$ cat config.mk
export PLATFORM = asap7
export DESIGN_NAME = ov7670_sccb_sequencer_flat
export DESIGN_NICKNAME = d
export VERILOG_FILES = /design/src/rtl/ov7670_sccb_sequencer_if.sv /design/src/rtl/ov7670_sccb_sequencer.sv /design/src/flat_wrapper.sv
export SDC_FILE = /design/constraint.sdc
export NUM_CORES = 1
export LEC_CHECK = 0
export ABC_CLOCK_PERIOD_IN_PS = 600
export BUFFER_PORTS_ARGS = -buffer_cell BUFx2_ASAP7_75t_R
export CAP_MARGIN = 20
export CORE_MARGIN = 1.5
export CORE_UTILIZATION = 40
export CORNER = BC
export CTS_CLUSTER_DIAMETER = 50
export DETAILED_ROUTE_END_ITERATION = 10
export SYNTH_ARGS = -nofsm -noshare
export SYNTH_HDL_FRONTEND = slang
export SYNTH_SLANG_ARGS = --single-unit
$ cat constraint.sdc
# times in ps, capacitances in fF
create_clock -name clk -period 600 [get_ports clk]
set_input_delay 120 -clock clk [delete_from_list [all_inputs] [get_ports clk]]
set_output_delay 120 -clock clk [all_outputs]
set_load 2 [all_outputs]
$ cat src/rtl/ov7670_sccb_sequencer_if.sv
// Pin bundle between the OV7670 startup sequencer, its command source and the SCCB pads.
interface ov7670_sccb_sequencer_if;
  logic        start;
  logic [15:0] cmd;
  logic        inc;
  logic        rom_rst_n;
  logic        sioc;
  logic        siod_out;
  logic        siod_oe;
  logic        busy;
  logic        done;

  // Sequencer side.
  modport master (
    input  start, cmd,
    output inc, rom_rst_n, sioc, siod_out, siod_oe, busy, done
  );

  // Environment side: command source, pad logic and system controller.
  modport slave (
    output start, cmd,
    input  inc, rom_rst_n, sioc, siod_out, siod_oe, busy, done
  );
endinterface

$ cat src/rtl/ov7670_sccb_sequencer.sv
// Walks the OV7670 startup command table and plays each entry onto the SCCB bus:
// {reg,data} becomes a 3-phase write, 16'hFFF0 a fixed delay, 16'hFFFF the end.
// Output flops are loaded from the next-state values, so pins line up with the
// state register and change one clk after the cycle that ends a quarter-bit.
module ov7670_sccb_sequencer #(
  parameter logic [7:0]  CAM_ID       = 8'h42,
  parameter int unsigned QTR_CYCLES   = 62,
  parameter int unsigned DELAY_CYCLES = 250000,
  parameter int unsigned BUF_CYCLES   = 2 * QTR_CYCLES
) (
  input logic clk,
  input logic rst_n,
  ov7670_sccb_sequencer_if.master bus
);

  localparam int unsigned FRAME_W  = 27;
  localparam int unsigned BIT_W    = 5;
  localparam int unsigned QTR_W    = (QTR_CYCLES > 1) ? $clog2(QTR_CYCLES) : 1;
  localparam int unsigned CNT_MAX  = (DELAY_CYCLES > BUF_CYCLES) ? DELAY_CYCLES : BUF_CYCLES;
  localparam int unsigned CNT_W    = (CNT_MAX > 2) ? $clog2(CNT_MAX) : 1;
  localparam int unsigned BIT_LAST = FRAME_W - 1;

  localparam logic [15:0] CMD_END   = 16'hFFFF;
  localparam logic [15:0] CMD_DELAY = 16'hFFF0;

  typedef enum logic [3:0] {
    S_IDLE,
    S_FETCH,
    S_DECODE,
    S_START,
    S_BITS,
    S_STOP,
    S_BUSFREE,
    S_DELAY,
    S_NEXT,
    S_DONE
  } state_t;

  state_t               state, state_d;
  logic [15:0]          cmd_q, cmd_q_d;
  logic [FRAME_W-1:0]   frame, frame_d;
  logic [QTR_W-1:0]     qtr_cnt, qtr_cnt_d;
  logic [1:0]           qtr_idx, qtr_idx_d;
  logic [BIT_W-1:0]     bit_idx, bit_idx_d;
  logic [CNT_W-1:0]     cnt, cnt_d;
  logic                 qtr_end;
  logic                 x_slot;

  logic inc_q, inc_d;
  logic rom_rst_n_q, rom_rst_n_d;
  logic sioc_q, sioc_d;
  logic siod_q, siod_d;
  logic oe_q, oe_d;
  logic busy_q, busy_d;
  logic done_q, done_d;

  // State, datapath and output registers; reset leaves the bus idle-high.
  always_ff @(posedge clk or negedge rst_n) begin
    if (!rst_n) begin
      state       <= S_IDLE;
      cmd_q       <= '0;
      frame       <= '0;
      qtr_cnt     <= '0;
      qtr_idx     <= '0;
      bit_idx     <= '0;
      cnt         <= '0;
      inc_q       <= 1'b0;
      rom_rst_n_q <= 1'b0;
      sioc_q      <= 1'b1;
      siod_q      <= 1'b1;
      oe_q        <= 1'b1;
      busy_q      <= 1'b0;
      done_q      <= 1'b0;
    end else begin
      state       <= state_d;
      cmd_q       <= cmd_q_d;
      frame       <= frame_d;
      qtr_cnt     <= qtr_cnt_d;
      qtr_idx     <= qtr_idx_d;
      bit_idx     <= bit_idx_d;
      cnt         <= cnt_d;
      inc_q       <= inc_d;
      rom_rst_n_q <= rom_rst_n_d;
      sioc_q      <= sioc_d;
      siod_q      <= siod_d;
      oe_q        <= oe_d;
      busy_q      <= busy_d;
      done_q      <= done_d;
    end
  end

  // Next-state sequencing and the pin values that go with the next state.
  always_comb begin
    state_d   = state;
    cmd_q_d   = cmd_q;
    frame_d   = frame;
    qtr_cnt_d = qtr_cnt;
    qtr_idx_d = qtr_idx;
    bit_idx_d = bit_idx;
    cnt_d     = cnt;
    qtr_end   = (qtr_cnt == QTR_W'(QTR_CYCLES - 1));

    case (state)
      S_IDLE, S_DONE: begin
        if (bus.start) begin
          state_d = S_FETCH;
          cnt_d   = '0;
        end
      end

      // Source output is registered: second FETCH cycle is the first with valid cmd.
      S_FETCH: begin
        if (cnt == CNT_W'(1)) begin
          cmd_q_d = bus.cmd;
          state_d = S_DECODE;
        end else begin
          cnt_d = cnt + CNT_W'(1);
        end
      end

      S_DECODE: begin
        if (cmd_q == CMD_END) begin
          state_d = S_DONE;
        end else if (cmd_q == CMD_DELAY) begin
          state_d = S_DELAY;
          cnt_d   = '0;
        end else begin
          // Don't-care slots are loaded as 1 so a released line reads the same.
          frame_d   = {CAM_ID, 1'b1, cmd_q[15:8], 1'b1, cmd_q[7:0], 1'b1};
          qtr_cnt_d = '0;
          qtr_idx_d = '0;
          state_d   = S_START;
        end
      end

      S_START: begin
        if (qtr_end) begin
          qtr_cnt_d = '0;
          if (qtr_idx == 2'd3) begin
            qtr_idx_d = '0;
            bit_idx_d = '0;
            state_d   = S_BITS;
          end else begin
            qtr_idx_d = qtr_idx + 2'd1;
          end
        end else begin
          qtr_cnt_d = qtr_cnt + QTR_W'(1);
        end
      end

      S_BITS: begin
        if (qtr_end) begin
          qtr_cnt_d = '0;
          if (qtr_idx == 2'd3) begin
            qtr_idx_d = '0;
            if (bit_idx == BIT_W'(BIT_LAST)) begin
              state_d = S_STOP;
            end else begin
              bit_idx_d = bit_idx + BIT_W'(1);
              frame_d   = {frame[FRAME_W-2:0], 1'b1};
            end
          end else begin
            qtr_idx_d = qtr_idx + 2'd1;
          end
        end else begin
          qtr_cnt_d = qtr_cnt + QTR_W'(1);
        end
      end

      S_STOP: begin
        if (qtr_end) begin
          qtr_cnt_d = '0;
          if (qtr_idx == 2'd2) begin
            cnt_d   = '0;
            state_d = S_BUSFREE;
          end else begin
            qtr_idx_d = qtr_idx + 2'd1;
          end
        end else begin
          qtr_cnt_d = qtr_cnt + QTR_W'(1);
        end
      end

      S_BUSFREE: begin
        if (cnt == CNT_W'(BUF_CYCLES - 1)) begin
          state_d = S_NEXT;
        end else begin
          cnt_d = cnt + CNT_W'(1);
        end
      end

      S_DELAY: begin
        if (cnt == CNT_W'(DELAY_CYCLES - 1)) begin
          state_d = S_NEXT;
        end else begin
          cnt_d = cnt + CNT_W'(1);
        end
      end

      S_NEXT: begin
        cnt_d   = '0;
        state_d = S_FETCH;
      end

      default: state_d = S_IDLE;
    endcase

    x_slot = (bit_idx_d == BIT_W'(8)) || (bit_idx_d == BIT_W'(17)) ||
             (bit_idx_d == BIT_W'(26));

    inc_d       = 1'b0;
    rom_rst_n_d = 1'b1;
    sioc_d      = 1'b1;
    siod_d      = 1'b1;
    oe_d        = 1'b1;
    busy_d      = 1'b1;
    done_d      = 1'b0;

    case (state_d)
      S_IDLE: begin
        rom_rst_n_d = 1'b0;
        busy_d      = 1'b0;
      end
      S_DONE: begin
        rom_rst_n_d = 1'b0;
        busy_d      = 1'b0;
        done_d      = 1'b1;
      end
      S_NEXT: inc_d = 1'b1;
      S_START: begin
        case (qtr_idx_d)
          2'd0:    ;
          2'd1:    siod_d = 1'b0;
          default: begin
            sioc_d = 1'b0;
            siod_d = 1'b0;
          end
        endcase
      end
      S_BITS: begin
        sioc_d = qtr_idx_d[1];
        siod_d = frame_d[FRAME_W-1];
        oe_d   = ~x_slot;
      end
      S_STOP: begin
        case (qtr_idx_d)
          2'd0: begin
            sioc_d = 1'b0;
            siod_d = 1'b0;
          end
          2'd1:    siod_d = 1'b0;
          default: ;
        endcase
      end
      default: ;
    endcase
  end

  assign bus.inc       = inc_q;
  assign bus.rom_rst_n = rom_rst_n_q;
  assign bus.sioc      = sioc_q;
  assign bus.siod_out  = siod_q;
  assign bus.siod_oe   = oe_q;
  assign bus.busy      = busy_q;
  assign bus.done      = done_q;

endmodule

$ cat src/flat_wrapper.sv
// flat-port wrapper written by rule: the top's interface ports become plain ports
module ov7670_sccb_sequencer_flat 
#(
  parameter logic [7:0]  CAM_ID       = 8'h42,
  parameter int unsigned QTR_CYCLES   = 62,
  parameter int unsigned DELAY_CYCLES = 250000,
  parameter int unsigned BUF_CYCLES   = 2 * QTR_CYCLES
)
  (clk, rst_n, bus_start, bus_cmd, bus_inc, bus_rom_rst_n, bus_sioc, bus_siod_out, bus_siod_oe, bus_busy, bus_done);
  ov7670_sccb_sequencer_if bus_i ();
  input logic clk;
  input logic rst_n;
  input wire logic [$bits(bus_i.start)-1:0] bus_start;
  input wire logic [$bits(bus_i.cmd)-1:0] bus_cmd;
  output wire logic [$bits(bus_i.inc)-1:0] bus_inc;
  output wire logic [$bits(bus_i.rom_rst_n)-1:0] bus_rom_rst_n;
  output wire logic [$bits(bus_i.sioc)-1:0] bus_sioc;
  output wire logic [$bits(bus_i.siod_out)-1:0] bus_siod_out;
  output wire logic [$bits(bus_i.siod_oe)-1:0] bus_siod_oe;
  output wire logic [$bits(bus_i.busy)-1:0] bus_busy;
  output wire logic [$bits(bus_i.done)-1:0] bus_done;
  assign bus_i.start = bus_start;
  assign bus_i.cmd = bus_cmd;
  assign bus_inc = bus_i.inc;
  assign bus_rom_rst_n = bus_i.rom_rst_n;
  assign bus_sioc = bus_i.sioc;
  assign bus_siod_out = bus_i.siod_out;
  assign bus_siod_oe = bus_i.siod_oe;
  assign bus_busy = bus_i.busy;
  assign bus_done = bus_i.done;
  ov7670_sccb_sequencer #(.CAM_ID(CAM_ID), .QTR_CYCLES(QTR_CYCLES), .DELAY_CYCLES(DELAY_CYCLES), .BUF_CYCLES(BUF_CYCLES)) u_core (.clk(clk), .rst_n(rst_n), .bus(bus_i));
endmodule
==> impl_metrics.json <==
{
  "outcome": "completed",
  "report.power.total_mw": 0.8062,
  "pre_cts_ws_ps": 257.2,
  "grt_max_degree": 58,
  "num_vias": 4708,
  "timing.hold.worst.class": "reg -> reg",
  "dieArea_um2": 263.3,
  "global_route.overflow_total": 0,
  "post_cts.resized_instances": 0,
  "fp.dieH_um": 16.23,
  "min_path_cells": 1,
  "arrival_ps": 392,
  "floorplan.initialDensity_pct": 40.98,
  "netlist_area_pre_place_um2": 69.98,
  "synth.area.top_cells": "DFFASRHQNx1, AO21x1, OAI22x1",
  "kind_of_start_point_of_the_critical_path": "register",
  "place.gp.congestion": 0.5326,
  "grt_setup_unrepaired": "no",
  "synth_seq_cells": 84,
  "setup_viol": 0,
  "synth.avg_cell_area_um2": 0.1420,
  "worst-endpoint-required_ps": 641,
  "clock_tree.root_cell": "BUFx4",
  "io_buffers": 25,
  "drt_drc_violations_left": 0,
  "dieWidth_um": 16.23,
  "ant_nets": 0,
  "cts.reportedPaths.clkPinSlew_ps": 18,
  "criticalPathCategory": "reg -> reg",
  "power.ir.vdd_worst_mv": 2.521,
  "syn2layout_area_growth_pct": 11.08,
  "maxCapViolCount": 0,
  "final-hold-violation-count": 0,
  "post_drt_via_cell_ratio": 6.893,
  "period_share_pct": 58.49,
  "final_core_utilization_pct": 45.53,
  "fillerInstances": 913,
  "critPathSlowestCell": "AND4x1",
  "power.density_cell_area_mw_per_mm2": 10370,
  "setup.worst_path.end_class": "register",
  "grtUsageTotal_pct": 6.107,
  "setup_ws_ps": 249.1,
  "top_level_ports": 26,
  "post_route_cells_drive_above_1_share_pct": 16.87,
  "postSynthCellCount": 493,
  "period_needed_ps": 350.9,
  "synthFlopType": "DFFASRHQNx1",
  "drt_iter0_markers": 97,
  "final.setup.tns_ps": 0,
  "timing.rr.end": "u_core.cnt[7]",
  "finalMaxSlewViolations": 0,
  "max-slew-margin-rel_pct": 35.88,
  "worst_r2r_startpoint": "u_core.cnt[3]",
  "cts_tree": "done",
  "design.core.area_um2": 170.8,
  "dp_hpwl_um": 931.3,
  "hold_path_end": "u_core.frame[23]",
  "hold_buffers": 0,
  "worstPathMaxFanout": 27,
  "fmax_mhz": 2850,
  "rows": 48,
  "ff2ff_path_depth": 7,
  "final_nets": 601,
  "synthDominantAreaCellType": "DFFASRHQNx1",
  "diodes": 0,
  "layout.cells.most_common_list": "DFFASRHQNx1, TIEHIx1, INVx1, AO21x1",
  "grt_pass1_vias": 4305,
  "asyncSetResetFlopFracSynth_pct": 100.0,
  "setup.reg_to_reg.worst_slack_ps": 249,
  "clock_skew_ps": 3.742,
  "yosysUniqueCellTypes": 35,
  "crit_top_cell": "OR4x1",
  "post_cts.repair.setup_buffers": 0,
  "clock_sink_count": 84,
  "finalWirelength_mm": 1.303,
  "fraction_of_post_synthesis_cell_area_in_the_top_cell_type_by_area_pct": 45.50,
  "power.static_leakage_nw": 35.65,
  "wl_per_cell_um": 1.908,
  "grt_pass1_wl_mm": 2.128,
  "tightestPinTransition_ps": 205.2,
  "ys_warn_count": 1,
  "detailedRoute.firstPassIterationCount": 4,
  "tritoncts.num_buffers": 9,
  "max-clock-path-buffers": 2,
  "min_from": "u_core.frame[22]",
  "cells_along_the_critical_path": "OR4x1 -> OR4x1 -> OA33x2 -> OA21x2 -> AND4x1 -> NAND2x2 -> OAI22x1",
  "htree_num_levels": 3,
  "worst_path_largest_cell_delay_ps": 74,
  "synth_seq_area_share_pct": 45.50,
  "worstSkewPairLatency_ps": 49
}
## kinds of logic (layout without fill, tap and decap cells)
group,Yosys count,in the layout,share of synthesized area [%]
flip-flops,84,84,45.50
AND/OR/NAND/NOR,179,179,24.40
AO/OA/AOI/OAI,137,137,22.04
buffers and inverters,89,100,7.313
XOR/XNOR,3,3,0.6875
other,1,84,0.06250
## per-stage QoR
step	hold slack [ps]	cells	area, µm²
after floorplan	36.19	576	73.61
after global placement	37.42	667	75.82
after detailed placement	37.82	667	75.82
after CTS	36.25	683	77.74
after global routing	37.50	683	77.74
final	35.93	683	77.74
## cell usage after synthesis, types with 2 or more instances
cell and instances:
OA211x2 5, NAND2x1 34, OA31x2 2, NAND3x1 4, BUFx3 5, OAI22x1 25
AND2x2 20, OAI21x1 20, DFFASRHQNx1 84, AND5x1 6, AND4x1 20, INVx1 55
BUFx2 24, OR5x1 8, AOI211x1 4, NOR2x1 34, AND3x1 8, OR2x2 7
AOI21x1 8, BUFx6f 2, AO21x1 55, NOR3x1 2, OR3x1 20, XNOR2x2 2
OA21x2 14, INVx2 2, OR4x1 15
## worst max-delay path by stage
| stage | start | end | slack (ps) | cells after the start |
|---|---|---|---|---|
| global placement | u_core.cnt[3] | u_core.cnt[7] | 260 | 7 |
| floorplan | u_core.cnt[1] | u_core.cnt[17] | 330 | 7 |
| detailed placement | u_core.cnt[3] | u_core.cnt[7] | 257 | 7 |
| finish | u_core.cnt[3] | u_core.cnt[7] | 249 | 7 |
| CTS | u_core.cnt[3] | u_core.cnt[7] | 253 | 7 |
| global route | u_core.state[0] | u_core.cnt[14] | 237 | 7 |
## flip-flops by register name, indices dropped and copies added, names as in the netlist
register / count
u_core.qtr_idx: 2
u_core.bus.siod_oe: 1
u_core.bit_idx: 5
u_core.bus.sioc: 1
u_core.state: 4
u_core.cnt: 18
u_core.bus.rom_rst_n: 1
u_core.frame: 27
u_core.bus.siod_out: 1
u_core.bus.done: 1
u_core.qtr_cnt: 6
u_core.bus.inc: 1
u_core.cmd_q: 16
## where the power goes
| group | total (mW) | switching, mW | internal (mW) |
|---|---|---|---|
| combinational | 0.348 | 0.193 | 0.154 |
| clock | 0.146 | 0.0728 | 0.0735 |
| sequential | 0.312 | 0.0685 | 0.244 |
## worst max-delay path: cells and delay by family (launching register included)
kind | cells | cell delay [ps]
and+or+nand+nor | 4 | 200
AOI/OAI and AO/OA | 3 | 71
DFF | 1 | 64
## metal layers
layer / GRT usage [%] / routed length [µm] / vias up
M4: 2.039 / 91 / 26
M7: 0 / 0 / -
M6: 0 / 0 / 0
M2: 14.54 / 541 / 2676
M5: 1.232 / 33 / 0
M3: 11.97 / 637 / 193
M1: - / - / 1813
## cell type report
class | instances | area, µm² | share of cell area, %
Multi-Input combinational cell | 319 | 32.98 | 42.42
Sequential cell | 84 | 31.84 | 40.96
Tie cell | 84 | 3.674 | 4.726
Tap cell | 96 | 2.799 | 3.601
Inverter | 57 | 2.522 | 3.245
Timing Repair Buffer | 27 | 1.997 | 2.569
Clock buffer | 14 | 1.750 | 2.251
Clock inverter | 2 | 0.1750 | 0.2251
Power figures use the tool's default switching activity.
